**src/rtl/muldiv_unit_pkg.sv**
```systemverilog
// muldiv_unit_pkg: op encoding, FSM states, iteration counts and small helpers
// shared by the RV64M multiply/divide unit.
package muldiv_unit_pkg;
    typedef enum logic [2:0] {MD_MUL, MD_DIV, MD_DIVU, MD_REM, MD_REMU} muldiv_op_t;
    typedef enum logic [1:0] {S_IDLE, S_MUL, S_DIV, S_DONE} md_state_t;
    localparam int MD_ITER_D = 64;
    localparam int MD_ITER_W = 32;
    function automatic logic [5:0] last_iter(input logic is_word);
        return is_word ? 6'(MD_ITER_W - 1) : 6'(MD_ITER_D - 1);
    endfunction
    function automatic logic [63:0] word_fix(input logic is_word, input logic [63:0] v);
        return is_word ? {{32{v[31]}}, v[31:0]} : v;
    endfunction
endpackage

```
**src/rtl/muldiv_unit_if.sv**
```systemverilog
// muldiv_unit_if: request/response handshake bundle between the execute stage
// (master) and the multiply/divide unit (slave).
interface muldiv_unit_if;
    import muldiv_unit_pkg::*;
    logic        in_valid, in_ready, is_word, out_valid, out_ready, busy;
    muldiv_op_t  op;
    logic [63:0] src1, src2, result;
    modport master (output in_valid, op, is_word, src1, src2, out_ready,
                    input in_ready, out_valid, result, busy);
    modport slave (input in_valid, op, is_word, src1, src2, out_ready,
                   output in_ready, out_valid, result, busy);
endinterface

```
**src/rtl/muldiv_divider.sv**
```systemverilog
// muldiv_divider: unsigned restoring divider, one quotient bit per cycle.
// done is high during the last iteration; quotient/remainder then show the final values.
module muldiv_divider
    import muldiv_unit_pkg::*;
(
    input  logic        clk,
    input  logic        reset,
    input  logic        flush,
    input  logic        start,
    input  logic        is_word,
    input  logic [63:0] dividend,
    input  logic [63:0] divisor,
    output logic        done,
    output logic [63:0] quotient,
    output logic [63:0] remainder
);
    logic        run_q, word_q, ge;
    logic [5:0]  cnt_q;
    logic [63:0] quo_q, rem_q, dvs_q, shifted;
    // rem_q[63] set means the shifted partial remainder exceeds any 64-bit divisor
    always_comb begin
        shifted   = {rem_q[62:0], quo_q[63]};
        ge        = rem_q[63] || shifted >= dvs_q;
        quotient  = {quo_q[62:0], ge};
        remainder = ge ? shifted - dvs_q : shifted;
        done      = run_q && cnt_q == last_iter(word_q);
    end
    always_ff @(posedge clk or negedge reset) begin
        if (!reset) begin
            run_q  <= 1'b0;
            word_q <= 1'b0;
            cnt_q  <= '0;
            quo_q  <= '0;
            rem_q  <= '0;
            dvs_q  <= '0;
        end else if (start) begin
            run_q  <= 1'b1;
            word_q <= is_word;
            cnt_q  <= '0;
            quo_q  <= is_word ? {dividend[31:0], 32'b0} : dividend;
            rem_q  <= '0;
            dvs_q  <= divisor;
        end else if (flush || done) begin
            run_q <= 1'b0;
            cnt_q <= '0;
        end else if (run_q) begin
            cnt_q <= cnt_q + 6'd1;
            quo_q <= quotient;
            rem_q <= remainder;
        end
    end
endmodule

```
**src/rtl/muldiv_unit.sv**
```systemverilog
// muldiv_unit: iterative RV64M multiply/divide with valid/ready handshakes and flush.
// Defining MULDIV_FAST_MUL_EN replaces shift-add multiply with a single-cycle product.
module muldiv_unit
    import muldiv_unit_pkg::*;
(
    input  logic         clk,
    input  logic         reset,
    input  logic         flush,
    muldiv_unit_if.slave md
);
    md_state_t   state_q, state_d, start_state;
    muldiv_op_t  op_q;
    logic        word_q, qneg_q, rneg_q, ext_signed, div_signed, accept;
    logic        div_zero, div_ovf, mul_last, div_start, div_done;
    logic [5:0]  cnt_q;
    logic [63:0] x1, x2, a_abs, b_abs, a_q, b_q, prod_q, result_q;
    logic [63:0] fast_prod, start_res, mul_nxt, quo, rem, div_raw;
`ifdef MULDIV_FAST_MUL_EN
    localparam md_state_t MUL_STATE = S_DONE;
`else
    localparam md_state_t MUL_STATE = S_MUL;
`endif
    always_comb begin
        ext_signed  = md.op inside {MD_MUL, MD_DIV, MD_REM};
        div_signed  = md.op inside {MD_DIV, MD_REM};
        x1          = md.is_word ? {{32{ext_signed & md.src1[31]}}, md.src1[31:0]} : md.src1;
        x2          = md.is_word ? {{32{ext_signed & md.src2[31]}}, md.src2[31:0]} : md.src2;
        a_abs       = div_signed && x1[63] ? -x1 : x1;
        b_abs       = div_signed && x2[63] ? -x2 : x2;
`ifdef MULDIV_FAST_MUL_EN
        fast_prod   = x1 * x2;
`else
        fast_prod   = '0;
`endif
        accept      = state_q == S_IDLE && md.in_valid && !flush;
        div_zero    = md.op != MD_MUL && x2 == '0;
        div_ovf     = div_signed && x2 == '1 &&
                      x1 == (md.is_word ? 64'hFFFF_FFFF_8000_0000 : 64'h8000_0000_0000_0000);
        start_state = md.op == MD_MUL ? MUL_STATE : (div_zero || div_ovf) ? S_DONE : S_DIV;
        // Result known at accept: fast product or a divide special case
        start_res   = word_fix(md.is_word, md.op == MD_MUL ? fast_prod :
                      md.op inside {MD_DIV, MD_DIVU} ? (div_zero ? '1 : x1) : (div_zero ? x1 : '0));
        div_start   = accept && start_state == S_DIV;
        mul_nxt     = prod_q + (b_q[0] ? a_q : '0);
        mul_last    = state_q == S_MUL && cnt_q == last_iter(word_q);
        div_raw     = op_q inside {MD_REM, MD_REMU} ? (rneg_q ? -rem : rem) : (qneg_q ? -quo : quo);
        state_d     = flush ? S_IDLE :
                      state_q == S_IDLE ? (accept ? start_state : S_IDLE) :
                      state_q == S_MUL  ? (mul_last ? S_DONE : S_MUL) :
                      state_q == S_DIV  ? (div_done ? S_DONE : S_DIV) :
                      (md.out_ready ? S_IDLE : S_DONE);
    end
    always_ff @(posedge clk or negedge reset) begin
        if (!reset) begin
            state_q  <= S_IDLE;
            op_q     <= MD_MUL;
            word_q   <= 1'b0;
            qneg_q   <= 1'b0;
            rneg_q   <= 1'b0;
            cnt_q    <= '0;
            a_q      <= '0;
            b_q      <= '0;
            prod_q   <= '0;
            result_q <= '0;
        end else begin
            state_q <= state_d;
            if (accept) begin
                op_q     <= md.op;
                word_q   <= md.is_word;
                qneg_q   <= div_signed & (x1[63] ^ x2[63]);
                rneg_q   <= div_signed & x1[63];
                cnt_q    <= '0;
                a_q      <= x1;
                b_q      <= x2;
                prod_q   <= '0;
                result_q <= start_res;
            end else if (state_q == S_MUL) begin
                cnt_q  <= cnt_q + 6'd1;
                a_q    <= a_q << 1;
                b_q    <= b_q >> 1;
                prod_q <= mul_nxt;
                if (mul_last) result_q <= word_fix(word_q, mul_nxt);
            end else if (div_done) begin
                result_q <= word_fix(word_q, div_raw);
            end
        end
    end
    muldiv_divider u_div (
        .clk       (clk),
        .reset     (reset),
        .flush     (flush),
        .start     (div_start),
        .is_word   (md.is_word),
        .dividend  (a_abs),
        .divisor   (b_abs),
        .done      (div_done),
        .quotient  (quo),
        .remainder (rem)
    );
    assign md.in_ready  = state_q == S_IDLE;
    assign md.out_valid = state_q == S_DONE;
    assign md.busy      = state_q != S_IDLE;
    assign md.result    = result_q;
endmodule
```
**src/flat_wrapper.sv**
```systemverilog
// flat-port wrapper written by rule: the top's interface ports become plain ports
module muldiv_unit_flat import muldiv_unit_pkg::*;
  (clk, reset, flush, md_in_valid, md_op, md_is_word, md_src1, md_src2, md_out_ready, md_in_ready, md_out_valid, md_result, md_busy);
  muldiv_unit_if md_i ();
  input  logic clk;
  input  logic reset;
  input  logic flush;
  input wire logic [$bits(md_i.in_valid)-1:0] md_in_valid;
  input wire logic [$bits(md_i.op)-1:0] md_op;
  input wire logic [$bits(md_i.is_word)-1:0] md_is_word;
  input wire logic [$bits(md_i.src1)-1:0] md_src1;
  input wire logic [$bits(md_i.src2)-1:0] md_src2;
  input wire logic [$bits(md_i.out_ready)-1:0] md_out_ready;
  output wire logic [$bits(md_i.in_ready)-1:0] md_in_ready;
  output wire logic [$bits(md_i.out_valid)-1:0] md_out_valid;
  output wire logic [$bits(md_i.result)-1:0] md_result;
  output wire logic [$bits(md_i.busy)-1:0] md_busy;
  assign md_i.in_valid = md_in_valid;
  assign md_i.op = md_op;
  assign md_i.is_word = md_is_word;
  assign md_i.src1 = md_src1;
  assign md_i.src2 = md_src2;
  assign md_i.out_ready = md_out_ready;
  assign md_in_ready = md_i.in_ready;
  assign md_out_valid = md_i.out_valid;
  assign md_result = md_i.result;
  assign md_busy = md_i.busy;
  muldiv_unit u_core (.clk(clk), .reset(reset), .flush(flush), .md(md_i));
endmodule
```
**config.mk**
```make
export PLATFORM = asap7
export DESIGN_NAME = muldiv_unit_flat
export DESIGN_NICKNAME = d
export VERILOG_FILES = /design/src/rtl/muldiv_unit_pkg.sv /design/src/rtl/muldiv_unit_if.sv /design/src/rtl/muldiv_divider.sv /design/src/rtl/muldiv_unit.sv /design/src/flat_wrapper.sv
export SDC_FILE = /design/constraint.sdc
export NUM_CORES = 2
export LEC_CHECK = 0
export ABC_AREA = 0
export ABC_CLOCK_PERIOD_IN_PS = 1520
export BUFFER_PORTS_ARGS = -buffer_cell BUFx2_ASAP7_75t_R
export CORE_MARGIN = 1.5
export CORE_UTILIZATION = 60
export CORNER = TC
export CTS_CLUSTER_DIAMETER = 10
export DETAILED_ROUTE_END_ITERATION = 8
export PLACE_DENSITY = 0.82
export SYNTH_ARGS = -nofsm -noshare
export SYNTH_HDL_FRONTEND = slang
export SYNTH_SLANG_ARGS = --single-unit
```
**constraint.sdc**
```tcl
# times in ps, capacitances in fF
create_clock -name clk -period 1520 [get_ports clk]
set_input_delay 76 -clock clk [delete_from_list [all_inputs] [get_ports clk]]
set_output_delay 76 -clock clk [all_outputs]
set_load 1 [all_outputs]
```
==> flow_summary.json <==
{
  "outcome": "complete, but fails checks",
  "violated_checks": "max-slew violations",
  "ioPinCount": 204,
  "fp.dieH_um": 35.9,
  "worstSetupPathType": "flop to flop",
  "floorplan.core_area_um2": 1070,
  "grt_overflow": 0,
  "ys.flop_type": "DFFASRHQNx1_ASAP7_75t_R",
  "tritoncts": "done",
  "worst_hold_path_type": "primary input to flop",
  "first_global_vias": 45600,
  "grt_start_max_net_pins": 151,
  "synth-warning-count": 1,
  "htreeDepth": 2,
  "final.hold.worst_slack_ps": 8.17,
  "postSynthAreaPerCell_um2": 0.127,
  "max-clock-path-buffers": 3,
  "netlist-cell-type-count": 42,
  "critPathLaunchType": "flop",
  "max_clock_freq_mhz": 1050,
  "drt-pass1-iter-count": 4,
  "detail-route-antenna-nets": 0,
  "final.setup_skew_ps": 12.6,
  "drt_iter0_markers": 1718,
  "powerDensity_nw_per_um2": 3310,
  "timing_worst_slew_pin_value_ps": 321,
  "cts-buffers-inserted": 37,
  "clock_pin_slew_on_the_worst_setup_and_hold_paths_ps": 19,
  "rsz0062_at_grt": "no",
  "synthArstFlopShare_pct": 100,
  "vias_per_cell": 9.20,
  "end_kind": "flop",
  "initial_cell_density_of_the_core_pct": 60.4,
  "routed_wirelength_um": 18600,
  "wire_length_of_the_first_global_routing_pass_um": 27000,
  "max_slew_violations": 7,
  "cp_max_fo": 54,
  "rows": 121,
  "place_congestion": 0.674,
  "syn_to_final_growth_pct": 7.13,
  "number_of_hold_violations_in_the_final_report": 0,
  "clk_latency_ps": 107,
  "timing.final.crit_period_ps": 953,
  "hold-path-cell-count": 2,
  "max_cap_viol_count": 0,
  "ys_ff_latch": 470,
  "remaining_drc_errors": 0,
  "routedWlPerCell_um": 3.17,
  "power_leakage_uw": 0.526,
  "critPathArrivalTime_ps": 1035,
  "totalNegativeSetupSlack_ps": 0,
  "final_layout_size_suffix_gt1_share_pct": 35.5,
  "timing.reg2reg.worst_path_depth": 20,
  "portion_of_the_post_synthesis_area_used_by_sequential_elements_pct": 27.5,
  "postLayoutCoreUtil_pct": 64.7,
  "clock_sinks": 470,
  "synth_area_um2": 648,
  "timing.max_slew.rel_slack_pct": -0.445,
  "timing.final.setup_violations": 0,
  "finish.net_count": 5682,
  "syn_inst": 5085,
  "die_area_um2": 1290,
  "io_buffer_count": 203,
  "via_count": 54000,
  "cts_resized": 0,
  "timing.final.crit_share_pct": 62.7,
  "die_x_um": 35.9,
  "clk_root_buffer_cell": "BUFx8_ASAP7_75t_R",
  "detailed_place_hpwl_um": 14100,
  "worst_ir_drop_vdd_mv": 1.62,
  "grt_util_all_layers_pct": 16.7,
  "cp_data_required_time_ps": 1602,
  "antenna_cells": 0
}
## through the flow
step | power [uW] | instance area (um2) | worst slack, ps | cells
floorplan | 1690 | 668 | 567 | 5554
global placement | 1900 | 673 | 601 | 5783
detailed placement | 1910 | 673 | 590 | 5783
CTS | 2270 | 693 | 581 | 5869
global route | 2350 | 694 | 550 | 5872
finish | 2300 | 694 | 567 | 5872
## placed cells by master, fill, tap and decap left out, types with 132 or more instances in the layout
cell                     Yosys  routed
AO21x1_ASAP7_75t_R         697     697
OR2x2_ASAP7_75t_R          132     132
XOR2x2_ASAP7_75t_R         154     154
AND3x1_ASAP7_75t_R         209     209
OR3x1_ASAP7_75t_R          164     164
NOR2x1_ASAP7_75t_R         175     175
TIEHIx1_ASAP7_75t_R          1     470
AND2x2_ASAP7_75t_R         419     419
DFFASRHQNx1_ASAP7_75t_R    470     470
BUFx2_ASAP7_75t_R          319     224
INVx1_ASAP7_75t_R          339     337
OA211x2_ASAP7_75t_R        218     218
OA21x2_ASAP7_75t_R         258     258
XNOR2x2_ASAP7_75t_R        332     332
NAND2x1_ASAP7_75t_R        284     284
## path summary, 6_finish.rpt
kind / slack [ps] / to / from
min in group asynchronous: 10 / u_core.prod_q[43]$_DFFE_PN0P_ / reset
max in group asynchronous: 1184 / u_core.b_q[46]$_DFFE_PN0P_ / reset
min reg2reg: 56 / u_core.md.result[8]$_DFFE_PN0P_ / u_core.md.result[8]$_DFFE_PN0P_
min: 8 / u_core.b_q[26]$_DFFE_PN0P_ / md_src2[26]
max: 567 / u_core.md.result[58]$_DFFE_PN0P_ / u_core.u_div.dvs_q[0]$_DFFE_PN0P_
max reg2reg: 567 / u_core.md.result[58]$_DFFE_PN0P_ / u_core.u_div.dvs_q[0]$_DFFE_PN0P_
## registers in the layout (all words and copies together) (netlist names), 64 cells and up
signal              count
u_core.a_q             64
u_core.u_div.rem_q     64
u_core.prod_q          64
u_core.u_div.dvs_q     64
u_core.b_q             64
u_core.md.result       64
u_core.u_div.quo_q     64
## Yosys cell counts (124+ instances only)
cell | instances | area, um2
AO21x1_ASAP7_75t_R | 697 | 61.0
OAI21x1_ASAP7_75t_R | 124 | 14.5
XOR2x2_ASAP7_75t_R | 154 | 24.7
XNOR2x2_ASAP7_75t_R | 332 | 53.2
DFFASRHQNx1_ASAP7_75t_R | 470 | 178
AND2x2_ASAP7_75t_R | 419 | 36.7
AND3x1_ASAP7_75t_R | 209 | 18.3
BUFx2_ASAP7_75t_R | 319 | 23.3
OR2x2_ASAP7_75t_R | 132 | 11.5
OA21x2_ASAP7_75t_R | 258 | 26.3
INVx1_ASAP7_75t_R | 339 | 14.8
OR3x1_ASAP7_75t_R | 164 | 14.3
OA211x2_ASAP7_75t_R | 218 | 25.4
NOR2x1_ASAP7_75t_R | 175 | 15.3
NAND2x1_ASAP7_75t_R | 284 | 24.8
## metal layers
| layer | wire length [um] | global-route usage [%] |
|---|---|---|
| M7 | 2 | 0.0130 |
| M6 | 11 | 0 |
| M5 | 726 | 3.93 |
| M4 | 3380 | 5.65 |
| M3 | 9040 | 33.9 |
| M2 | 5480 | 38.4 |
## what timing repair did
item                                    4_1_cts  5_1_grt
hold endpoints to repair                     92        6
hold buffers                                 21        1
endpoints found under the setup margin        0        0
setup buffers                                 0        0
## critical path, cell delays in order (launching register included)
cell and delay (ps):
DFFASRHQNx1_ASAP7_75t_R 66, INVx1_ASAP7_75t_R 21, AND2x2_ASAP7_75t_R 27, FAx1_ASAP7_75t_R 29, INVx1_ASAP7_75t_R 17, MAJx2_ASAP7_75t_R 33, AOI21x1_ASAP7_75t_R 18, AO221x1_ASAP7_75t_R 55
AO211x2_ASAP7_75t_R 44, AO211x2_ASAP7_75t_R 35, AO211x2_ASAP7_75t_R 75, BUFx3_ASAP7_75t_R 82, AND2x2_ASAP7_75t_R 38, AO32x1_ASAP7_75t_R 35, AND4x1_ASAP7_75t_R 34, AND5x1_ASAP7_75t_R 58
OA21x2_ASAP7_75t_R 33, AO221x1_ASAP7_75t_R 70, AO21x1_ASAP7_75t_R 70, AO221x1_ASAP7_75t_R 38, OA21x2_ASAP7_75t_R 23
## power breakdown
part	internal (uW)	switching [uW]
Clock	187	174
Combinational	684	714
Sequential	422	114
Total	1290	1000
## cells by family after synthesis
logic type               share of synthesized area (%)
buffers and inverters                             5.93
other                                          0.00675
AO/OA/AOI/OAI                                     30.1
XOR/XNOR                                          12.0
AND/OR/NAND/NOR                                   23.0
flip-flops                                        27.5
adder cells (fa/ha/maj)                           1.46
## area by class of cell
cell class                      count  area [um2]
Multi-Input combinational cell   3952         431
Fill cell                        5644         379
Sequential cell                   470         178
Timing Repair Buffer              273        21.8
Tie cell                          470        20.6
Inverter                          339        14.9
Clock buffer                       44        12.4
Tap cell                          303        8.84
Clock inverter                     21        6.21
Power figures use the tool's default switching activity.
